This run uses the IHP SG13G2 PDK with a modified .lib file. The gates' delay, capacitance and power values were changed, so the results differ from those of the original IHP SG13G2. The other PDK files (.lef, .gds, wire RC) are unchanged.

## config.mk

```make
export PLATFORM = ihp-sg13g2
export DESIGN_NAME = freq_meter
export DESIGN_NICKNAME = d
export VERILOG_FILES = /design/src/rtl/freq_meter_pkg.sv /design/src/rtl/freq_meter_sync_edge_detect.sv /design/src/rtl/freq_meter.sv
export SDC_FILE = /design/constraint.sdc
export NUM_CORES = 1
export LEC_CHECK = 0
export ABC_AREA = 1
export BUFFER_PORTS_ARGS = -buffer_cell sg13g2_buf_4
export CELL_PAD_IN_SITES_DETAIL_PLACEMENT = 1
export CELL_PAD_IN_SITES_GLOBAL_PLACEMENT = 1
export CORE_MARGIN = 20
export CORE_UTILIZATION = 44
export DETAILED_ROUTE_END_ITERATION = 10
export GPL_TIMING_DRIVEN = 0
export HOLD_SLACK_MARGIN = 0.02
export LIB_FILES = /design/modified/sg13g2_stdcell_typ_1p20V_25C.lib
export PLACE_DENSITY = 0.78
export SLEW_MARGIN = 20
export SYNTH_ARGS = -nofsm -noshare
export SYNTH_HDL_FRONTEND = slang
export SYNTH_SLANG_ARGS = --single-unit
```

## constraint.sdc

```tcl
create_clock -name fast_clock -period 2.75 [get_ports fast_clock]
set_clock_uncertainty 0.1 [all_clocks]
set_input_delay 0.55 -clock fast_clock [delete_from_list [all_inputs] [get_ports fast_clock]]
set_output_delay 0.55 -clock fast_clock [all_outputs]
set_load 0.05 [all_outputs]
```

## src/rtl/freq_meter_pkg.sv

```systemverilog
// Shared encodings and limits for the gated edge-counting frequency meter.
package freq_meter_pkg;

  typedef enum logic [1:0] {
    IDLE   = 2'd0,
    GATE   = 2'd1,
    REPORT = 2'd2
  } state_t;

  localparam int MIN_GATE_CYCLES = 4;

endpackage

```

## src/rtl/freq_meter_sync_edge_detect.sv

```systemverilog
// Brings an asynchronous input into fast_clock and flags its rising edges.
module sync_edge_detect (
  input  logic fast_clock,
  input  logic rst,
  input  logic async_in,
  output logic rise_pulse
);

  logic meta_p0;
  logic sync_p1;
  logic hist_p2;

  always_ff @(posedge fast_clock or negedge rst) begin
    if (!rst) begin
      meta_p0 <= 1'b0;
      sync_p1 <= 1'b0;
      hist_p2 <= 1'b0;
    end else begin
      meta_p0 <= async_in;
      // p0 -> p1: metastability settles; p1 -> p2: one-cycle history
      sync_p1 <= meta_p0;
      hist_p2 <= sync_p1;
    end
  end

  assign rise_pulse = sync_p1 & ~hist_p2;

endmodule

```

## src/rtl/freq_meter.sv

```systemverilog
// Counts rising edges of sig_in over a fixed fast_clock gate window and reports each result.
module freq_meter
  import freq_meter_pkg::*;
#(
  parameter int GATE_CYCLES = 50_000_000,
  parameter int CNT_W       = 16
) (
  input  logic             fast_clock,
  input  logic             rst,
  input  logic             enable,
  input  logic             sig_in,
  output logic [CNT_W-1:0] freq_count,
  output logic             count_valid,
  output logic             overflow,
  output logic             busy
);

  localparam int               TMR_W     = $clog2(GATE_CYCLES);
  localparam logic [TMR_W-1:0] LAST_TICK = TMR_W'(GATE_CYCLES - 1);
  localparam logic [CNT_W-1:0] CNT_MAX   = '1;

  state_t           state;
  logic [TMR_W-1:0] gate_tmr;
  logic [CNT_W-1:0] edge_acc;
  logic             acc_ovf;
  logic             rise_pulse;

  function automatic logic [CNT_W-1:0] sat_inc(input logic [CNT_W-1:0] v);
    return (v == CNT_MAX) ? CNT_MAX : v + 1'b1;
  endfunction

  sync_edge_detect u_sync_edge_detect (
    .fast_clock (fast_clock),
    .rst        (rst),
    .async_in   (sig_in),
    .rise_pulse (rise_pulse)
  );

  always_ff @(posedge fast_clock or negedge rst) begin
    if (!rst) begin
      state       <= IDLE;
      gate_tmr    <= '0;
      edge_acc    <= '0;
      acc_ovf     <= 1'b0;
      freq_count  <= '0;
      overflow    <= 1'b0;
      count_valid <= 1'b0;
      busy        <= 1'b0;
    end else begin
      count_valid <= 1'b0;
      case (state)
        IDLE: begin
          if (enable) begin
            state    <= GATE;
            busy     <= 1'b1;
            gate_tmr <= '0;
            edge_acc <= '0;
            acc_ovf  <= 1'b0;
          end
        end
        GATE: begin
          if (!enable) begin
            state <= IDLE;
            busy  <= 1'b0;
          end else begin
            if (rise_pulse) begin
              edge_acc <= sat_inc(edge_acc);
              if (edge_acc == CNT_MAX) acc_ovf <= 1'b1;
            end
            if (gate_tmr == LAST_TICK) begin
              state <= REPORT;
              busy  <= 1'b0;
            end else begin
              gate_tmr <= gate_tmr + 1'b1;
            end
          end
        end
        REPORT: begin
          // Edges seen during this cycle are dropped by clearing for the next gate.
          freq_count  <= edge_acc;
          overflow    <= acc_ovf;
          count_valid <= 1'b1;
          gate_tmr    <= '0;
          edge_acc    <= '0;
          acc_ovf     <= 1'b0;
          if (enable) begin
            state <= GATE;
            busy  <= 1'b1;
          end else begin
            state <= IDLE;
          end
        end
        default: begin
          state <= IDLE;
          busy  <= 1'b0;
        end
      endcase
    end
  end

endmodule

```

## ihp-sg13g2_excerpts/config.mk

```make
# Some lines of ihp-sg13g2/config.mk
# A value set with ?= is a default, which the design's own settings replace.
export DONT_USE_CELLS += \
sg13g2_lgcp_1 \
sg13g2_sighold \
sg13g2_slgcp_1 \
sg13g2_dfrbp_2
export IO_PLACER_V ?= Metal2
export IO_PLACER_H ?= Metal3
export MIN_ROUTING_LAYER    ?= Metal2
export MAX_ROUTING_LAYER    ?= Metal5
```

## ihp-sg13g2_excerpts/tech.lef

```lef
# Some lines of ihp-sg13g2/lef/sg13g2_tech.lef
LAYER Metal2
  TYPE ROUTING ;
  DIRECTION VERTICAL ;
  PITCH 0.48 ;
  WIDTH 0.20 ;
END Metal2
LAYER Metal3
  TYPE ROUTING ;
  DIRECTION HORIZONTAL ;
  PITCH 0.42 ;
  WIDTH 0.20 ;
END Metal3
LAYER Metal4
  TYPE ROUTING ;
  DIRECTION VERTICAL ;
  PITCH 0.48 ;
  WIDTH 0.20 ;
END Metal4
LAYER Metal5
  TYPE ROUTING ;
  DIRECTION HORIZONTAL ;
  PITCH 0.42 ;
  WIDTH 0.20 ;
END Metal5
# Some lines of ihp-sg13g2/lef/sg13g2_stdcell.lef
SITE CoreSite
  CLASS CORE ;
  SIZE 0.48 BY 3.78 ;
END CoreSite
```

## ihp-sg13g2_excerpts/setRC.tcl

```tcl
# Some lines of ihp-sg13g2/setRC.tcl
# kohm/um and pF/um, for estimates until the routed wires are extracted.
set_layer_rc -layer Metal2 -resistance 2.53519E-03 -capacitance 1.69121E-04
set_layer_rc -layer Metal3 -resistance 1.54329E-03 -capacitance 1.82832E-04
set_layer_rc -layer Metal4 -resistance 6.31424E-04 -capacitance 1.66454E-04
set_layer_rc -layer Metal5 -resistance 6.84051E-04 -capacitance 8.57431E-05
set_wire_rc -signal -resistance 2.07259E-03 -capacitance 1.73072E-04
set_wire_rc -clock -resistance 2.48603E-03 -capacitance 1.44812E-04
```

## ihp-sg13g2_excerpts/modified/cells.lib

```liberty
/* modified .lib: these are not the original PDK's values */
/* An excerpt, not the whole library; the values are the modified ones that the flow read. Cells:
   for some kinds of gate, the type with the most instances after synthesis of the first run. It
   also covers part of the worst setup path after synthesis of the first run. Delay tables are given
   for some arcs of that path, cut to the rows and columns near its slews and loads. Further tables
   are examples, with their first few index points only. Everything else is left out. */
/* /design/modified/sg13g2_stdcell_typ_1p20V_25C.lib (modified) */
library (sg13g2_stdcell_typ_1p20V_25C) {
  delay_model : table_lookup;
  capacitive_load_unit (1,pf);
  leakage_power_unit : "1pW";
  time_unit : "1ns";
  voltage_unit : "1V";
  nom_voltage : 1.2;
  power_lut_template (POWER_7x7ds1) {
    variable_1 : input_transition_time;
    variable_2 : total_output_net_capacitance;
  }
  lu_table_template (TIMING_DELAY_7x7ds1) {
    variable_1 : input_net_transition;
    variable_2 : total_output_net_capacitance;
  }
  power_lut_template (passive_POWER_7x1ds1) {
    variable_1 : input_transition_time;
  }
  cell (sg13g2_a21oi_1) {
    area : 9.072;
    cell_leakage_power : 100.74;
    pin (Y) {
      direction : "output";
      function : "!((A1*A2)+B1)";
      timing () {
        related_pin : "A1";
        timing_sense : negative_unate;
        timing_type : combinational;
        cell_rise (TIMING_DELAY_7x7ds1) {
          index_1 ("0.0186, 0.0966");
          index_2 ("0.001, 0.0234, 0.039");
          values ( \
            "0.0478484, 0.182277, 0.274111", \
            "0.0741008, 0.215385, 0.307651" \
          );
        }
      }
    }
    pin (A1) {
      direction : "input";
      capacitance : 0.00316462;
    }
    pin (A2) {
      direction : "input";
      capacitance : 0.00320196;
    }
    pin (B1) {
      direction : "input";
      capacitance : 0.0030222;
    }
  }
  cell (sg13g2_and3_1) {
    area : 12.7008;
    cell_leakage_power : 140.796;
    pin (X) {
      direction : "output";
      function : "(A*B*C)";
      timing () {
        related_pin : "A";
        timing_sense : positive_unate;
        timing_type : combinational;
        cell_rise (TIMING_DELAY_7x7ds1) {
          index_1 ("0.0186, 0.0966, 0.174");
          index_2 ("0.001, 0.0234, 0.039");
          values ( \
            "0.103385, 0.190334, 0.240892", \
            "0.139955, 0.227491, 0.278379", \
            "0.166576, 0.255877, 0.306791" \
          );
        }
      }
    }
    pin (A) {
      direction : "input";
      capacitance : 0.00273858;
    }
    pin (B) {
      direction : "input";
      capacitance : 0.00271556;
    }
    pin (C) {
      direction : "input";
      capacitance : 0.00272428;
    }
  }
  cell (sg13g2_buf_1) {
    area : 7.2576;
    cell_leakage_power : 101.492;
    pin (X) {
      direction : "output";
      function : "A";
    }
    pin (A) {
      direction : "input";
      capacitance : 0.00221812;
    }
  }
  cell (sg13g2_buf_4) {
    area : 14.5152;
    pin (X) {
      direction : "output";
      function : "A";
      timing () {
        related_pin : "A";
        timing_sense : positive_unate;
        timing_type : combinational;
        cell_fall (TIMING_DELAY_7x7ds1) {
          index_1 ("0.0186, 0.0966");
          index_2 ("0.001, 0.0936");
          values ( \
            "0.0774313, 0.157041", \
            "0.123808, 0.204668" \
          );
        }
      }
    }
    pin (A) {
      direction : "input";
      capacitance : 0.00362811;
    }
  }
  cell (sg13g2_dfrbpq_1) {
    area : 48.9888;
    cell_leakage_power : 801.51;
    pin (Q) {
      direction : "output";
      function : "IQ";
      timing () {
        related_pin : "CLK";
        timing_sense : non_unate;
        timing_type : rising_edge;
        cell_rise (TIMING_DELAY_7x7ds1) {
          index_1 ("0.0186, 0.0966");
          index_2 ("0.001, 0.0234");
          values ( \
            "0.176633, 0.250358", \
            "0.219088, 0.293463" \
          );
        }
      }
    }
    pin (CLK) {
      direction : "input";
      capacitance : 0.00324053;
      internal_power () {
        rise_power (passive_POWER_7x1ds1) {
          index_1 ("0.0186, 0.0966");
          values ( \
            "0.015576, 0.0150313" \
          );
        }
      }
    }
    pin (D) {
      direction : "input";
      capacitance : 0.00166096;
    }
    pin (RESET_B) {
      direction : "input";
      capacitance : 0.00595139;
    }
    ff (IQ,IQN) {
      clear : "RESET_B'";
      clocked_on : "CLK";
      next_state : "D";
    }
  }
  cell (sg13g2_inv_1) {
    area : 5.4432;
    cell_leakage_power : 62.3732;
    pin (Y) {
      direction : "output";
      function : "!(A)";
      timing () {
        related_pin : "A";
        timing_sense : negative_unate;
        timing_type : combinational;
        cell_rise (TIMING_DELAY_7x7ds1) {
          index_1 ("0.0186, 0.0966, 0.174");
          index_2 ("0.001, 0.0234, 0.039");
          values ( \
            "0.0324922, 0.134137, 0.202456", \
            "0.0629368, 0.201259, 0.2723", \
            "0.0781457, 0.254427, 0.333754" \
          );
        }
      }
    }
    pin (A) {
      direction : "input";
      capacitance : 0.00223661;
    }
  }
  cell (sg13g2_mux2_1) {
    area : 18.144;
    cell_leakage_power : 174.901;
    pin (X) {
      direction : "output";
      function : "(!S*A0)+(S*A1)";
      timing () {
        related_pin : "A0";
        timing_sense : positive_unate;
        timing_type : combinational;
        cell_rise (TIMING_DELAY_7x7ds1) {
          index_1 ("0.0186, 0.0966");
          index_2 ("0.001, 0.0234");
          values ( \
            "0.128308, 0.243", \
            "0.185985, 0.301217" \
          );
        }
      }
    }
    pin (A0) {
      direction : "input";
      capacitance : 0.00266933;
    }
    pin (A1) {
      direction : "input";
      capacitance : 0.00276923;
    }
    pin (S) {
      direction : "input";
      capacitance : 0.0048483;
    }
  }
  cell (sg13g2_nand2_1) {
    area : 7.2576;
    cell_leakage_power : 104.807;
    pin (Y) {
      direction : "output";
      function : "!(A*B)";
      internal_power () {
        related_pin : "B";
        rise_power (POWER_7x7ds1) {
          index_1 ("0.0186, 0.0966");
          index_2 ("0.001, 0.0234");
          values ( \
            "0.00312658, 0.00336306", \
            "0.00288207, 0.00314487" \
          );
        }
      }
    }
    pin (A) {
      direction : "input";
      capacitance : 0.00305909;
    }
    pin (B) {
      direction : "input";
      capacitance : 0.00315681;
    }
  }
  cell (sg13g2_nand3_1) {
    area : 9.072;
    pin (Y) {
      direction : "output";
      function : "!(A*B*C)";
      timing () {
        related_pin : "B";
        timing_sense : negative_unate;
        timing_type : combinational;
        cell_fall (TIMING_DELAY_7x7ds1) {
          index_1 ("0.0186, 0.0966");
          index_2 ("0.001, 0.0234");
          values ( \
            "0.05758, 0.203734", \
            "0.085645, 0.24091" \
          );
        }
      }
    }
    pin (A) {
      direction : "input";
      capacitance : 0.00305256;
    }
    pin (B) {
      direction : "input";
      capacitance : 0.00319006;
    }
    pin (C) {
      direction : "input";
      capacitance : 0.00315792;
    }
  }
  cell (sg13g2_nand4_1) {
    area : 10.8864;
    pin (Y) {
      direction : "output";
      function : "!(A*B*C*D)";
      timing () {
        related_pin : "A";
        timing_sense : negative_unate;
        timing_type : combinational;
        cell_fall (TIMING_DELAY_7x7ds1) {
          index_1 ("0.0966, 0.174");
          index_2 ("0.001, 0.0234, 0.039");
          values ( \
            "0.0899465, 0.291061, 0.423862", \
            "0.109839, 0.326965, 0.460602" \
          );
        }
      }
    }
    pin (A) {
      direction : "input";
      capacitance : 0.00304329;
    }
    pin (B) {
      direction : "input";
      capacitance : 0.00319096;
    }
    pin (C) {
      direction : "input";
      capacitance : 0.00321081;
    }
    pin (D) {
      direction : "input";
      capacitance : 0.0031793;
    }
  }
  cell (sg13g2_nor2_1) {
    area : 7.2576;
    cell_leakage_power : 95.362;
    pin (Y) {
      direction : "output";
      function : "!(A+B)";
    }
    pin (A) {
      direction : "input";
      capacitance : 0.00304068;
    }
    pin (B) {
      direction : "input";
      capacitance : 0.00291906;
    }
  }
  cell (sg13g2_nor2_2) {
    area : 10.8864;
    pin (Y) {
      direction : "output";
      function : "!(A+B)";
      timing () {
        related_pin : "B";
        timing_sense : negative_unate;
        timing_type : combinational;
        cell_rise (TIMING_DELAY_7x7ds1) {
          index_1 ("0.0186, 0.0966, 0.174, 0.3294, 0.6408");
          index_2 ("0.001, 0.0234");
          values ( \
            "0.0472126, 0.150962", \
            "0.078409, 0.202528", \
            "0.0944619, 0.245652", \
            "0.116724, 0.311595", \
            "0.145954, 0.40511" \
          );
        }
      }
    }
    pin (A) {
      direction : "input";
      capacitance : 0.00580332;
    }
    pin (B) {
      direction : "input";
      capacitance : 0.00560432;
    }
  }
  cell (sg13g2_o21ai_1) {
    area : 9.072;
    cell_leakage_power : 178.562;
    pin (Y) {
      direction : "output";
      function : "!((A1+A2)*B1)";
      timing () {
        related_pin : "A2";
        timing_sense : negative_unate;
        timing_type : combinational;
        cell_rise (TIMING_DELAY_7x7ds1) {
          index_1 ("0.0186, 0.0966");
          index_2 ("0.001, 0.0234");
          values ( \
            "0.0555596, 0.205546", \
            "0.0835025, 0.239392" \
          );
        }
      }
      internal_power () {
        related_pin : "B1";
        rise_power (POWER_7x7ds1) {
          index_1 ("0.0186, 0.0966, 0.174");
          index_2 ("0.001, 0.0234, 0.039");
          values ( \
            "0.00165709, 0.00215961, 0.00215215", \
            "0.00150703, 0.00192866, 0.00196679", \
            "0.00165211, 0.00178712, 0.00192054" \
          );
        }
      }
    }
    pin (A1) {
      direction : "input";
      capacitance : 0.00269724;
    }
    pin (A2) {
      direction : "input";
      capacitance : 0.00267248;
    }
    pin (B1) {
      direction : "input";
      capacitance : 0.0025677;
    }
  }
  cell (sg13g2_or2_1) {
    area : 9.072;
    cell_leakage_power : 91.916;
    pin (X) {
      direction : "output";
      function : "(A+B)";
      timing () {
        related_pin : "A";
        timing_sense : positive_unate;
        timing_type : combinational;
        cell_rise (TIMING_DELAY_7x7ds1) {
          index_1 ("0.0186, 0.0966, 0.174");
          index_2 ("0.001, 0.0234");
          values ( \
            "0.0569304, 0.123564", \
            "0.0944657, 0.161628", \
            "0.118672, 0.186713" \
          );
        }
      }
    }
    pin (A) {
      direction : "input";
      capacitance : 0.00244406;
    }
    pin (B) {
      direction : "input";
      capacitance : 0.00227415;
    }
  }
  cell (sg13g2_xnor2_1) {
    area : 14.5152;
    cell_leakage_power : 272.674;
    pin (Y) {
      direction : "output";
      function : "!(A^B)";
      timing () {
        related_pin : "A";
        timing_sense : non_unate;
        timing_type : combinational;
        cell_rise (TIMING_DELAY_7x7ds1) {
          index_1 ("0.0186, 0.0966");
          index_2 ("0.001, 0.0234, 0.039");
          values ( \
            "0.0685391, 0.234883, 0.348197", \
            "0.103242, 0.275415, 0.389188" \
          );
        }
      }
    }
    pin (A) {
      direction : "input";
      capacitance : 0.00477852;
    }
    pin (B) {
      direction : "input";
      capacitance : 0.00432506;
    }
  }
}
```

Results with the modified .lib:
Use of the excerpt's cells after synthesis of the first run
{"cell_type": "dfrbpq_1", "n": 67, "total_area_um2": 3282.2}
{"cell_type": "inv_1", "n": 64, "total_area_um2": 348.4}
{"cell_type": "nand2_1", "n": 54, "total_area_um2": 391.9}
{"cell_type": "o21ai_1", "n": 51, "total_area_um2": 462.7}
{"cell_type": "nor2_1", "n": 45, "total_area_um2": 326.6}
{"cell_type": "a21oi_1", "n": 29, "total_area_um2": 263.1}
{"cell_type": "nand3_1", "n": 12, "total_area_um2": 108.9}
{"cell_type": "nand4_1", "n": 11, "total_area_um2": 119.8}
{"cell_type": "xnor2_1", "n": 9, "total_area_um2": 130.6}
{"cell_type": "buf_1", "n": 7, "total_area_um2": 50.8}
{"cell_type": "nor2_2", "n": 4, "total_area_um2": 43.5}
{"cell_type": "mux2_1", "n": 1, "total_area_um2": 18.1}
{"cell_type": "buf_4", "n": 1, "total_area_um2": 14.5}
{"cell_type": "and3_1", "n": 1, "total_area_um2": 12.7}
{"cell_type": "or2_1", "n": 1, "total_area_um2": 9.1}
{"cell_type": "types not in the excerpt (9)", "n": 22, "total_area_um2": 212.2}
{"cell_type": "all cells", "n": 379, "total_area_um2": 5795.2}

Worst setup path after synthesis of the first run, arc by arc
Ideal clock, no wire load.
{"block": "synth_path_start", "path_type": "flip-flop to flip-flop", "launch_clk_at_ns": 0.0000}
{"cell_type": "dfrbpq_1", "pins": "CLK->Q", "edges": "rise->rise", "input_slew_ns": 0.0000, "fanout": 4, "output_load_pF": 0.0126, "cell_delay_ns": 0.2045, "t_out_ns": 0.2045}
{"cell_type": "nand3_1", "pins": "B->Y", "edges": "rise->fall", "input_slew_ns": 0.0695, "fanout": 3, "output_load_pF": 0.0128, "cell_delay_ns": 0.1560, "t_out_ns": 0.3605}
{"cell_type": "nor2_2", "pins": "B->Y", "edges": "fall->rise", "input_slew_ns": 0.1419, "fanout": 3, "output_load_pF": 0.0106, "cell_delay_ns": 0.1476, "t_out_ns": 0.5081}
{"cell_type": "nand3_1", "pins": "A->Y", "edges": "rise->fall", "input_slew_ns": 0.1235, "fanout": 3, "output_load_pF": 0.0128, "cell_delay_ns": 0.1692, "t_out_ns": 0.6773}
{"cell_type": "nor2_2", "pins": "B->Y", "edges": "fall->rise", "input_slew_ns": 0.1513, "fanout": 3, "output_load_pF": 0.0097, "cell_delay_ns": 0.1455, "t_out_ns": 0.8227}
{"cell_type": "nand3_1", "pins": "A->Y", "edges": "rise->fall", "input_slew_ns": 0.1210, "fanout": 3, "output_load_pF": 0.0128, "cell_delay_ns": 0.1679, "t_out_ns": 0.9906}
{"cell_type": "nor2_2", "pins": "B->Y", "edges": "fall->rise", "input_slew_ns": 0.1505, "fanout": 3, "output_load_pF": 0.0105, "cell_delay_ns": 0.1504, "t_out_ns": 1.1410}
{"cell_type": "nand4_1", "pins": "A->Y", "edges": "rise->fall", "input_slew_ns": 0.1255, "fanout": 3, "output_load_pF": 0.0128, "cell_delay_ns": 0.2064, "t_out_ns": 1.3474}
{"cell_type": "nor2_2", "pins": "B->Y", "edges": "fall->rise", "input_slew_ns": 0.1982, "fanout": 4, "output_load_pF": 0.0150, "cell_delay_ns": 0.1968, "t_out_ns": 1.5442}
{"cell_type": "nand2_2", "pins": "A->Y", "edges": "rise->fall", "input_slew_ns": 0.1651, "fanout": 6, "output_load_pF": 0.0161, "cell_delay_ns": 0.1146, "t_out_ns": 1.6588}
{"cell_type": "buf_4", "pins": "A->X", "edges": "fall->fall", "input_slew_ns": 0.0890, "fanout": 10, "output_load_pF": 0.0256, "cell_delay_ns": 0.1407, "t_out_ns": 1.7995}
{"cell_type": "o21ai_1", "pins": "A2->Y", "edges": "fall->rise", "input_slew_ns": 0.0450, "fanout": 1, "output_load_pF": 0.0031, "cell_delay_ns": 0.0793, "t_out_ns": 1.8788}
{"cell_type": "nand2_1", "pins": "A->Y", "edges": "rise->fall", "input_slew_ns": 0.0705, "fanout": 1, "output_load_pF": 0.0025, "cell_delay_ns": 0.0566, "t_out_ns": 1.9354}
{"cell_type": "o21ai_1", "pins": "B1->Y", "edges": "fall->rise", "input_slew_ns": 0.0398, "fanout": 1, "output_load_pF": 0.0016, "cell_delay_ns": 0.0333, "t_out_ns": 1.9687}
{"block": "synth_capture", "arrival_ns": 1.9687, "required_ns": 2.5032, "slack_ns": 0.5345}

Results with the modified .lib:
==> run summary, run 1 <==
The run finished, with violations left. The final reports fail on fanout limit. The most used flip-flop cell after synthesis is dfrbpq_1.

Data on the critical path is required at its endpoint by 2.92 ns. The maximum clock rate is between 0.3 and 0.4 GHz. After detailed placement, the design holds a cell count of about 420. The clock latency on the worst-skew pair came out at 0.42 ns. Once layout is complete, the cells apart from fillers number 466.

The final standard cell utilization of the core is 0.5551. The clock-pin transition on the worst setup and hold timing paths is 0.04 ns. The Metal4 routed wirelength came out at 217 um.

The combined area of all synthesized cells is approximately 5800 um^2. For this design the total switching power over the nets is 0.0003826 W. The largest area contributor in the netlist is dfrbpq_1. The storage element area came out at 3282 um^2. For this design the ratio of total power to cell area is 471.2 nW/um^2. In this run the core area contains 29 standard-cell rows.

The count of final setup violators is 0. The average footprint of a synthesized cell is 15.29 um^2. The filler cells instantiated in the layout total between 800 and 900. The fraction of final layout cells with drive strength greater than 1 came out at 0.1309. The initial antenna violation count came out at 0. The clock net in this run drives a total of 67 sinks. The sequential share of the synthesized area came out at 0.5664. In the synthesized netlist, the number of instances is around 380.

The post-route DRC violation count is 0. The average wire length per cell after detail routing is 24.89 um. Across the run, the number of max-cap violations was 0. The highest net fanout along the worst path is 8. The category of the critical setup timing path is flip-flop to flip-flop.

The maximum buffer depth of the clock tree came out at 2. The final wirelength came out at 11,600 um. The worst slack on hold paths is 0.1248 ns.

The half-perimeter wire length after placement came out at 8455 um. The count of hold buffers inserted by post-cts repair is 0. TritonCTS built the clock tree. Entering global routing, the biggest net connects 17 pins.

The total routed wire length on the Metal2 layer came out at 6836 um. The total global-route track usage is 0.06885. The final count of hold timing violations is 0. The number of nets in the layout is 459. At the pin with the least slew margin, the transition time is 0.5091 ns.

During placement, the flow inserted port buffers numbering 22. The number of storage elements in the synthesis netlist is 67. The final critical-path required period came out at 2.581 ns.

Counting every net in the synthesized netlist gives around 380. The total core area came out at between 10,000 and 15,000 um^2. For this run, the number of Yosys warnings is 1. The net switching fraction of the power is 0.1168.

The multi-input logic area is 2081 um^2. The endpoint class of the critical path is a flip-flop. The wire length on Metal3 came out at 4542 um. The number of diodes is 0.

Of the total power, registers draw 0.586. The share of total power dissipated in combinational logic is 0.029. The signed area change from the synthesized netlist to the final layout is 19.94%. The cell-internal power came out at 0.002893 W.

Routability-driven placement finished with a final weighted congestion of 0.4673. The first-pass GRT wire length is 18,700 um. The starting density of the core is 0.4628.

For this design the static power due to leakage is 394.5 nW. The number of top-level pins is 23. The highest ir drop seen on vdd came out at 9.202 mV. The fraction of synthesized cell area taken by the top area cell type is 0.5664. The number of unique standard cell types used by synthesis came out at 24. The first detailed-routing pass ran for 4 iterations. The max-slew violation total from the final report is 0.

The arrival time at the worst endpoint is between 2 and 3 ns. The via total after detailed routing came out at ~2,800. The total die area came out at 23,950 um^2. The number of H-tree branching levels is 4.

The DRC violation total after the first TritonRoute iteration came out at approximately 140. The number of max-fanout violations in the final report was 1. The clock power share came out at 0.385. Summed over all layers, the global routing overflow is 0.

The part of the cycle the worst path needs came out at 0.9386. Sorting the synthesized cells by area gives the leading types as dfrbpq_1 57%, o21ai_1 8.0%, nand2_1 6.8%, inv_1 6.0%, nor2_1 5.6%. The well tap count is 0.

The number of nets with antenna violations after detailed routing is 0. The kind of launch point of the worst setup path is a flip-flop. The height of the die is 154.8 um. From left edge to right edge, the die measures 154.8 um. The clock root buffer is buf_4. The worst hold path belongs to the class flip-flop to flip-flop.

The tightest slew margin relative to the limit came out at 0.7969. The number of buffers created by CTS is 17. The number of global-route vias before repair is 2,924. In the routed layout, each cell is associated on average with a via count of between 5 and 6.
[state kept, by name, summed over array words and instances, names as in the netlist]
register / count
acc_ovf: 1
overflow: 1
freq_count: 16
u_sync_edge_detect.hist_p2: 1
u_sync_edge_detect.meta_p0: 1
state: 2
gate_tmr: 26
busy: 1
edge_acc: 16
u_sync_edge_detect.sync_p1: 1
count_valid: 1
[critical path, cell delays in order, from the launching register on]
cell and delay [ns]:
dfrbpq_1 0.26, nand3_1 0.16, nor2_2 0.17, nand3_1 0.16, nor2_2 0.18, nand3_1 0.16, nor2_2 0.16, nand4_1 0.19
nor2_2 0.20, nand2_2 0.15, buf_4 0.14, buf_2 0.14, o21ai_1 0.13, nand2_1 0.08, o21ai_1 0.05
[synthesized netlist by cell type (2+ instances only)]
library cell / count
nand4_1: 11
a21oi_1: 29
buf_1: 7
nand2_1: 54
dfrbpq_1: 67
xnor2_1: 9
o21ai_1: 51
nor2_1: 45
nor3_1: 8
nor2_2: 4
nand3_1: 12
nand2b_1: 4
nor2b_1: 3
inv_1: 64
buf_2: 2
[path summary, 6_finish.rpt]
path / start / to / slack (ns) / cells past startpoint
min in group asynchronous: rst / freq_count[1] / 0.65 / 3
max in group asynchronous: rst / gate_tmr[3] / 1.44 / 4
setup reg to reg: edge_acc[0] / edge_acc[12] / 0.17 / 14
hold reg to reg: u_sync_edge_detect.meta_p0 / u_sync_edge_detect.sync_p1 / 0.12 / 0
hold / removal: u_sync_edge_detect.meta_p0 / u_sync_edge_detect.sync_p1 / 0.12 / 0
setup / recovery: edge_acc[0] / edge_acc[12] / 0.17 / 14
[cells by family (layout without fill, tap and decap cells)]
group                     count (synthesis)  in the layout  share of synthesized area
DFF                                      67             67                     0.5664
muxes                                     1              1                   0.003131
AOI/OAI and AO/OA                        82             82                     0.1296
xor gates and xnor gates                  9              9                    0.02254
buffers and inverters                    74            161                    0.07452
and+or+nand+nor                         146            146                     0.2038
[per-stage QoR]
stage | power [W] | cell area (um^2) | setup WS, ns | setup TNS (ns)
finish | 0.003276 | 6951 | 0.1690 | 0
global route | 0.003360 | 6951 | -0.02322 | -0.02322
CTS | 0.003299 | 6891 | 0.05317 | 0
detailed placement | 0.002041 | 6274 | -0.3138 | -2.396
global placement | 0.002029 | 6115 | -0.006541 | -0.01933
floorplan | 0.001990 | 5795 | 0.5345 | 0
[final cells by class]
class / count / area share
Buffer: 10 / 0.01201
Clock buffer: 30 / 0.08353
Inverter: 64 / 0.05012
Multi-Input combinational cell: 238 / 0.2994
Sequential cell: 67 / 0.4722
Timing Repair Buffer: 57 / 0.08275
[power groups by stage]
stage	registers [W]	clock network, W	logic, W
3_5_place_dp	0.00194	0	0.0000962
3_3_place_gp	0.00194	0	0.0000842
2_1_floorplan	0.00195	0	0.0000424
5_1_grt	0.00192	0.00133	0.000107
4_1_cts	0.00192	0.00128	0.0000974
6_report	0.00192	0.00126	0.0000956
[placed cells by master, fill, tap and decap left out, types with 4 or more instances in the layout]
cell type  count
buf_8         16
nand3_1       12
o21ai_1       51
dfrbpq_1      67
nor2_2         4
nand4_1       11
a21oi_1       29
nand2_1       54
nor3_1         8
buf_1         41
inv_1         64
xnor2_1        9
nand2b_1       4
nor2_1        45
buf_4         37
[repair_timing]
action,4_1_cts,5_1_grt
setup buffers,5,8
gates cloned,0,0
pin swaps,6,7
gates resized for setup,0,1
setup endpoints to repair,15,8
[metal layers]
layer,global-route usage,vias to the layer above,part of all wire
Metal1,-,1442,-
Metal2,0.1883,1280,0.59
Metal3,0.09824,38,0.39
Metal4,0,0,0.019
Metal5,0,-,0
Note: power is estimated with default switching activity, not from simulation.
==> run 2, diff against run 1 <==
--- a/config.mk
+++ b/config.mk
@@ -7,6 +7,7 @@
 export LEC_CHECK = 0
 export ABC_AREA = 1
 export BUFFER_PORTS_ARGS = -buffer_cell sg13g2_buf_4
+export CAP_MARGIN = 20
 export CELL_PAD_IN_SITES_DETAIL_PLACEMENT = 1
 export CELL_PAD_IN_SITES_GLOBAL_PLACEMENT = 1
 export CORE_MARGIN = 20
==> constraint.sdc (replaced) <==
create_clock -name fast_clock -period 2.6 [get_ports fast_clock]
set_clock_uncertainty 0.1 [all_clocks]
set_input_delay 0.52 -clock fast_clock [delete_from_list [all_inputs] [get_ports fast_clock]]
set_output_delay 0.52 -clock fast_clock [all_outputs]
set_load 0.05 [all_outputs]
Results with the modified .lib:
==> run 2 against run 1 <==
Against the previous run:
- the flow still finishes with violations (fanout limit)
- cell area rose by 0.99%
- register-to-register slack hardly changed
- first-iteration DRC count grew 43%
- setup slack worse by 0.0085 ns
- hold slack worse by 0.019 ns
- sequential power rose by 6%
- sequential cell count is the same
- critical endpoint is now edge_acc[13]
==> run summary, run 2 (synthesis gave the netlist of run 1 again) <==
The count of final setup violators came out at 0 (unchanged). The hold path startpoint is sig_in. In the final layout, the registers with the most flip-flops are gate_tmr: 26 flops, edge_acc: 16 flops, freq_count: 16 flops. The hold-critical path depth is 1 (+1). In this run the critical register-to-register path is launched from edge_acc[1]. The depth of the worst register-to-register path was 17 (+3). The worst flop-to-flop path endpoint is edge_acc[13].

The pin count of the biggest net entering global routing is 17 (unchanged). The sum of buffers and inverters on the critical path is 6 (+4). The height of the die came out at 154.8 um (unchanged). The flow ran to the end, but the final reports show violations. The final standard cell utilization of the core is 0.5606 (+0.005505). The number of diodes came out at 0 (unchanged).

The signed area change from the synthesized netlist to the final layout came out at 21.13%. The total core area is 12,520 um^2 (unchanged). The max-slew violation total from the final report was 0 (unchanged). The number of cells in the finished layout apart from fillers was 475 (+1.9%). The final reports fail on fanout limit. The largest register by flop count is gate_tmr. The number of buffers created by CTS is 17 (unchanged).

The most common cell after layout, fill and taps aside is dfrbpq_1. The highest net fanout along the worst path is 3 (-5). The x dimension of the die is 154.8 um (unchanged). The average wire length per cell after detail routing is 25.05 um (+0.65%). The number of max-fanout violations in the final report came out at 1 (unchanged).

The TritonCTS clock tree is done. The slowest library cell on the worst path is dfrbpq_1. The top cell types in the final layout, fill and taps aside, are 66 x dfrbpq_1, 64 x inv_1, 54 x nand2_1. The final critical-path required period came out at 2.440 ns (-0.1415 ns). The minimum setup slack among reg-to-reg paths is 0.16 ns (about the same).

The post-route DRC violation count is 0 (unchanged). The total global-route track usage came out at 0.07086 (+0.002002). The final count of hold timing violations was 0 (unchanged). The maximum buffer depth of the clock tree is 2 (unchanged). The first-pass GRT wire length is 19,230 um (+2.9%). The layout filler cell count came out at 853 (+1.1%). The total die area is 23,950 um^2 (unchanged). The count of hold buffers inserted by post-cts repair came out at 0 (unchanged).

The worst slack on hold paths came out at 0.1058 ns (-0.01903 ns). The number of rows created at floorplan is 29 (unchanged). The tightest slew margin relative to the limit is 0.7987 (+0.001735). The number of H-tree branching levels is 4 (unchanged). The storage element area was 3284 um^2 (about the same).

The worst setup path is of the flip-flop to flip-flop kind. The number of max-cap violations came out at 0 (unchanged). The clock-pin transition on the worst setup and hold timing paths came out at 0.04 ns (about the same). The fraction of final layout cells with drive strength greater than 1 came out at 0.1326 (+0.001730). The critical path data required time was 2.77 ns (-0.15 ns). STA classifies the critical path startpoint as a flip-flop. The number of nets with antenna violations after detailed routing is 0 (unchanged).

The starting density of the core was 0.4628 (unchanged). The largest incremental delay on the critical path is 0.25 ns (about the same). The number of clock sinks seen by CTS came out at 67 (unchanged). The maximum clock rate was 0.4099 GHz (+5.8%). The part of the cycle the worst path needs came to 0.9383 (about the same). The number of cells after detailed placement was 423 (unchanged). Among cell families on the critical path, the largest total delay comes from simple AND/OR/NAND/NOR gates. The via total after detailed routing is 2,830 (+2.5%). The root buffer cell chosen for the clock tree is buf_4. The path class of the tightest hold or removal check is input pin to flip-flop. The clock latency on the worst-skew pair was 0.43 ns (about the same). The half-perimeter wire length after placement came out at 8455 um (unchanged).

The DRC violation total after the first TritonRoute iteration is 194 (+43%). STA classifies the critical path endpoint as a flip-flop. The pin slew with the least headroom to its limit is 0.5048 ns (-0.004352 ns).

The critical path goes through nand3_1 > nor2_2 > nand3_1 > nor2_2 > nand3_1 > nor2_2 > nand4_1 > buf_1 > buf_1 > buf_1 > buf_1 > buf_1 > buf_2 > xnor2_1 > o21ai_1 > nand2_1 > o21ai_1. The overflow left after global routing came out at 0 (unchanged). The number of top-level pins came out at 23 (unchanged). The static power due to leakage was 386.3 nW (-2.1%). The power per cell area came to 494.2 nW/um^2 (+4.9%). The final estimated routing congestion in global placement came out at 0.4673 (unchanged). The number of vias per cell after detailed routing is 5.958 (+0.59%). The final wirelength is 11,900 um (+2.6%).

The multi-input logic area is 2081 um^2 (unchanged). The number of global-route vias before repair came out at 2,977 (+1.8%). The initial antenna violation count came out at 0 (unchanged).

The number of optimization iterations in the first detailed-route pass came out at 4 (unchanged). The library cell appearing most often on the critical path is buf_1. The quantity of I/O buffers inserted on ports came out at 22 (unchanged). The number of nets in the layout came out at 468 (+2.0%). The arrival time at the worst endpoint came out at 2.61 ns (-0.14 ns).

The highest ir drop seen on vdd is 9.695 mV (+5.4%). The well tap count came to 0 (unchanged). The end point of the worst hold path is u_sync_edge_detect.meta_p0.

The number of flip-flops in the largest register came out at 26 (unchanged).
-- run 2: cell count changes in the layout (fill, tap and decap cells not counted) --
cell      change
dfrbpq_1      -1
buf_1         +8
buf_2         +1
dfrbpq_2      +1
-- run 2: area by class of cell --
cell class              count  area share
inverters                  64     0.04963
clock buffers              30     0.08271
multi-input cells         238      0.2965
repair buffers             66     0.09150
plain buffers              10     0.01189
flip-flops and latches     67      0.4678
-- run 2: layer usage --
layer	track usage	wire length (um)
Metal2	0.1940	6989
Metal3	0.1009	4563
Metal4	0	325
Metal5	0	18
-- run 2: report_power, final --
part           total [W]  switching, W  internal (W)
registers        0.00203     0.0000152       0.00202
logic           0.000103     0.0000646     0.0000385
clock network    0.00134      0.000328       0.00101
-- run 2: how the worst max path moves through the flow --
| stage | from | end | cells after the start |
|---|---|---|---|
| 2_1_floorplan | edge_acc[0] | edge_acc[8] | 13 |
| 3_3_place_gp | edge_acc[0] | edge_acc[13] | 13 |
| 3_5_place_dp | edge_acc[0] | edge_acc[1] | 14 |
| 4_1_cts | edge_acc[0] | edge_acc[1] | 14 |
| 5_1_grt | edge_acc[0] | edge_acc[13] | 17 |
| 6_report | edge_acc[1] | edge_acc[13] | 17 |
-- run 2: per-stage QoR --
stage | setup TNS [ns] | area (um^2) | setup WS, ns | total power [W]
floorplan | 0 | 5795 | 0.3845 | 0.002105
finish | 0 | 7020 | 0.1604 | 0.003469
global placement | -1.492 | 6115 | -0.1565 | 0.002146
CTS | 0 | 6964 | 0.02136 | 0.003489
detailed placement | -4.403 | 6274 | -0.4638 | 0.002158
global route | -0.004977 | 7020 | -0.004977 | 0.003558
-- run 2: timing repair --
item,CTS,global route
pin swaps,8,8
setup endpoints to repair,17,11
setup buffers,15,8
gates resized for setup,0,3
==> run 3, diff against run 2 <==
--- a/config.mk
+++ b/config.mk
@@ -6,6 +6,7 @@
 export NUM_CORES = 1
 export LEC_CHECK = 0
 export ABC_AREA = 1
+export ABC_CLOCK_PERIOD_IN_PS = 3060
 export BUFFER_PORTS_ARGS = -buffer_cell sg13g2_buf_4
 export CAP_MARGIN = 20
 export CELL_PAD_IN_SITES_DETAIL_PLACEMENT = 1
==> constraint.sdc (replaced) <==
create_clock -name fast_clock -period 3.06 [get_ports fast_clock]
set_clock_uncertainty 0.1 [all_clocks]
set_input_delay 0.612 -clock fast_clock [delete_from_list [all_inputs] [get_ports fast_clock]]
set_output_delay 0.612 -clock fast_clock [all_outputs]
set_load 0.05 [all_outputs]
Results with the modified .lib:
==> run 3 against run 2 <==
Against the previous run:
- critical path depth shrank 3
- combinational power is 17% lower
- first-iteration DRC count down 18%
- register-to-register slack improved by 0.12 ns
- setup slack better by 0.12 ns
- power down 15%
- wire length shrank 2.9%
- the run still ends with fanout limit unresolved
- core utilization is 0.85 points lower
- sequential share of layout area grew 0.70 points
- clock-buffer cell count unchanged
- largest power group unchanged
- die area did not move
- via count fell by 3.4%
==> run summary, run 3 (synthesis gave the netlist of run 1 again) <==
The flow ran to the end, but the final reports show violations. The final reports fail on fanout limit. gate_tmr holds more flip-flops than any other register. The max-slew violation total from the final report was 0 (unchanged).

The maximum clock rate came out at 0.3601 GHz (-12%). The overflow left after global routing is 0 (unchanged). The number of flip-flops in the largest register came out at 26 (unchanged).

The clock-pin transition on the worst setup and hold timing paths came out at 0.04 ns (about the same). The post-CTS resize count was 0 (unchanged). The power per cell area was 425.6 nW/um^2 (-14%).

The library cells used most frequently in the layout, excluding fill and tap cells, are 67 x dfrbpq_1, 64 x inv_1, 54 x nand2_1. The final estimated routing congestion in global placement came out at 0.4673 (unchanged). The endpoint class of the critical path is a flip-flop.

Among the stages of the critical path, the cell type that occurs most often is nor2_2. The post-route DRC violation count is 0 (unchanged). The total die area is 23,950 um^2 (unchanged). The fraction of final layout cells with drive strength greater than 1 came to 0.1302 (-0.002480).

The signed area change from the synthesized netlist to the final layout is 19.29%. The overall power is 0.002942 W (-15%). The final count of hold timing violations came out at 0 (unchanged). STA classifies the critical path startpoint as a flip-flop. The DRC violation total after the first TritonRoute iteration is 159 (-18%).

The total global-route track usage came out at 0.06869 (-0.002169). The starting density of the core is 0.4628 (unchanged). The Metal4 track demand over resource in global routing is 0 (unchanged). The tightest slew margin relative to the limit is 0.7974 (-0.001233). The Metal2 capacity usage during global routing is 0.1875 (-0.006532). The pin count of the biggest net entering global routing is 17 (unchanged). The count of final setup violators came out at 0 (unchanged). The number of buffers created by CTS was 17 (unchanged).

The number of max-cap violations is 0 (unchanged). The total core area is 12,520 um^2 (unchanged). The tree is rooted in a buf_4.

The library cell used most frequently in the layout, excluding fill and tap cells, is dfrbpq_1. The number of max-fanout violations in the final report came to 1 (unchanged). The well tap count came to 0 (unchanged). The clock latency on the worst-skew pair came to 0.42 ns (about the same). The global routing stage identified its most utilized layer as Metal2. The slowest library cell on the worst path is dfrbpq_1. The number of top-level pins is 23 (unchanged). The height of the die came out at 154.8 um (unchanged). The number of rows created at floorplan came out at 29 (unchanged). The number of global-route vias before repair is 2,918 (-2.0%). The Metal3 layer usage reported by global route is 0.09824 (-0.002635). The number of nets with antenna violations after detailed routing was 0 (unchanged). The critical path data required time is 3.23 ns (+0.46 ns). The highest ir drop seen on vdd is 8.255 mV (-15%). The count of hold buffers inserted by post-cts repair was 0 (unchanged). The total negative slack for setup checks was 0 ns (unchanged). The number of clock sinks seen by CTS was 67 (unchanged). The sum of buffers and inverters on the critical path came to 2 (-4). The initial antenna violation count was 0 (unchanged). The layout filler cell count was 848 (-0.59%). The cell family contributing the most delay on the critical path is simple AND/OR/NAND/NOR gates. The number of diodes came out at 0 (unchanged). The x dimension of the die came out at 154.8 um (unchanged).

The number of vias per cell after detailed routing came out at 5.933 (-0.42%). The number of optimization iterations in the first detailed-route pass is 4 (unchanged). The highest net fanout along the worst path is 8 (+5). Walking the worst path, the cells encountered are nand3_1 > nor2_2 > nand3_1 > nor2_2 > nand3_1 > nor2_2 > nand4_1 > nor2_2 > nand2_2 > buf_4 > buf_1 > o21ai_1 > nand2_1 > o21ai_1.

The number of cells after detailed placement came out at 423 (unchanged). The number of nets in the layout was 454 (-3.0%). The final critical-path required period came out at 2.777 ns (+0.3372 ns).

The final wirelength was 11,560 um (-2.9%). The part of the cycle the worst path needs came out at 0.9074 (-0.03087). The maximum buffer depth of the clock tree is 2 (unchanged). The number of H-tree branching levels is 4 (unchanged). Setup repair after global routing left no endpoint under its margin. The number of cells in the finished layout apart from fillers is 461 (-2.9%). The pin slew with the least headroom to its limit is 0.5079 ns (+0.003093 ns). The via total after detailed routing is 2,735 (-3.4%). The average wire length per cell after detail routing is 25.07 um (about the same).

The worst hold path belongs to the class flip-flop to flip-flop. The final standard cell utilization of the core is 0.5520 (-0.008548). The quantity of I/O buffers inserted on ports came to 22 (unchanged). The largest registers in the layout are gate_tmr: 26 flops, edge_acc: 16 flops, freq_count: 16 flops.

TritonCTS built the clock tree. The first-pass GRT wire length came out at 18,660 um (-3.0%). The critical path is of the flip-flop to flip-flop type.

The half-perimeter wire length after placement came to 8455 um (unchanged). The static power due to leakage was 396.6 nW (+2.7%). The arrival time at the worst endpoint is 2.95 ns (+0.34 ns).

The largest incremental delay on the critical path was 0.24 ns (about the same).
[run 3: changes by cell type in the layout (fill, tap and decap cells not counted), sizes merged]
cell	previous run	this run
buf	106	92
[run 3: area by class of cell]
type,count,area (um^2),share of cell area
flip-flops and latches,67,3282,0.4748
multi-input cells,238,2081,0.3011
clock buffers,30,580.6,0.08399
repair buffers,52,537.1,0.07769
inverters,64,348.4,0.05039
plain buffers,10,83.46,0.01207
[run 3: metal layers]
layer / vias to the layer above / wire (um)
Metal3: 55 / 4492
Metal5: - / 24
Metal2: 1245 / 6635
Metal1: 1432 / -
Metal4: 3 / 404
[run 3: worst register-to-register path, stage by stage (launching register included)]
cell	delay (ns)
dfrbpq_1	0.24
nand3_1	0.17
nor2_2	0.19
nand3_1	0.19
nor2_2	0.21
nand3_1	0.18
nor2_2	0.18
nand4_1	0.20
nor2_2	0.22
nand2_2	0.15
buf_4	0.15
buf_1	0.18
o21ai_1	0.15
nand2_1	0.09
o21ai_1	0.05
[run 3: power by group]
part	internal, W	switching (W)
logic	0.0000314	0.0000544
registers	0.00171	0.0000130
clock network	0.000856	0.000275
total	0.00260	0.000343
[run 3: worst paths after layout]
kind	to	cells past startpoint	from	slack (ns)
setup / recovery	edge_acc[12]	14	edge_acc[0]	0.28
max in group asynchronous	gate_tmr[3]	4	rst	1.70
hold / removal	u_sync_edge_detect.sync_p1	0	u_sync_edge_detect.meta_p0	0.12
hold reg to reg	u_sync_edge_detect.sync_p1	0	u_sync_edge_detect.meta_p0	0.12
min in group asynchronous	overflow	3	rst	0.71
setup reg to reg	edge_acc[12]	14	edge_acc[0]	0.28
[run 3: timing repair]
item / CTS / global route
pin swaps: 2 / 6
endpoints found under the setup margin: 8 / 10
setup buffers: 2 / 6
[run 3: through the flow]
step / area, um^2 / setup slack (ns) / hold slack, ns
global route: 6913 / 0.007636 / 0.1296
CTS: 6869 / 0.02236 / 0.1259
detailed placement: 6274 / -0.003801 / 0.1105
floorplan: 5795 / 0.8445 / 0.1091
finish: 6913 / 0.2833 / 0.1246
global placement: 6115 / 0.3035 / 0.1099
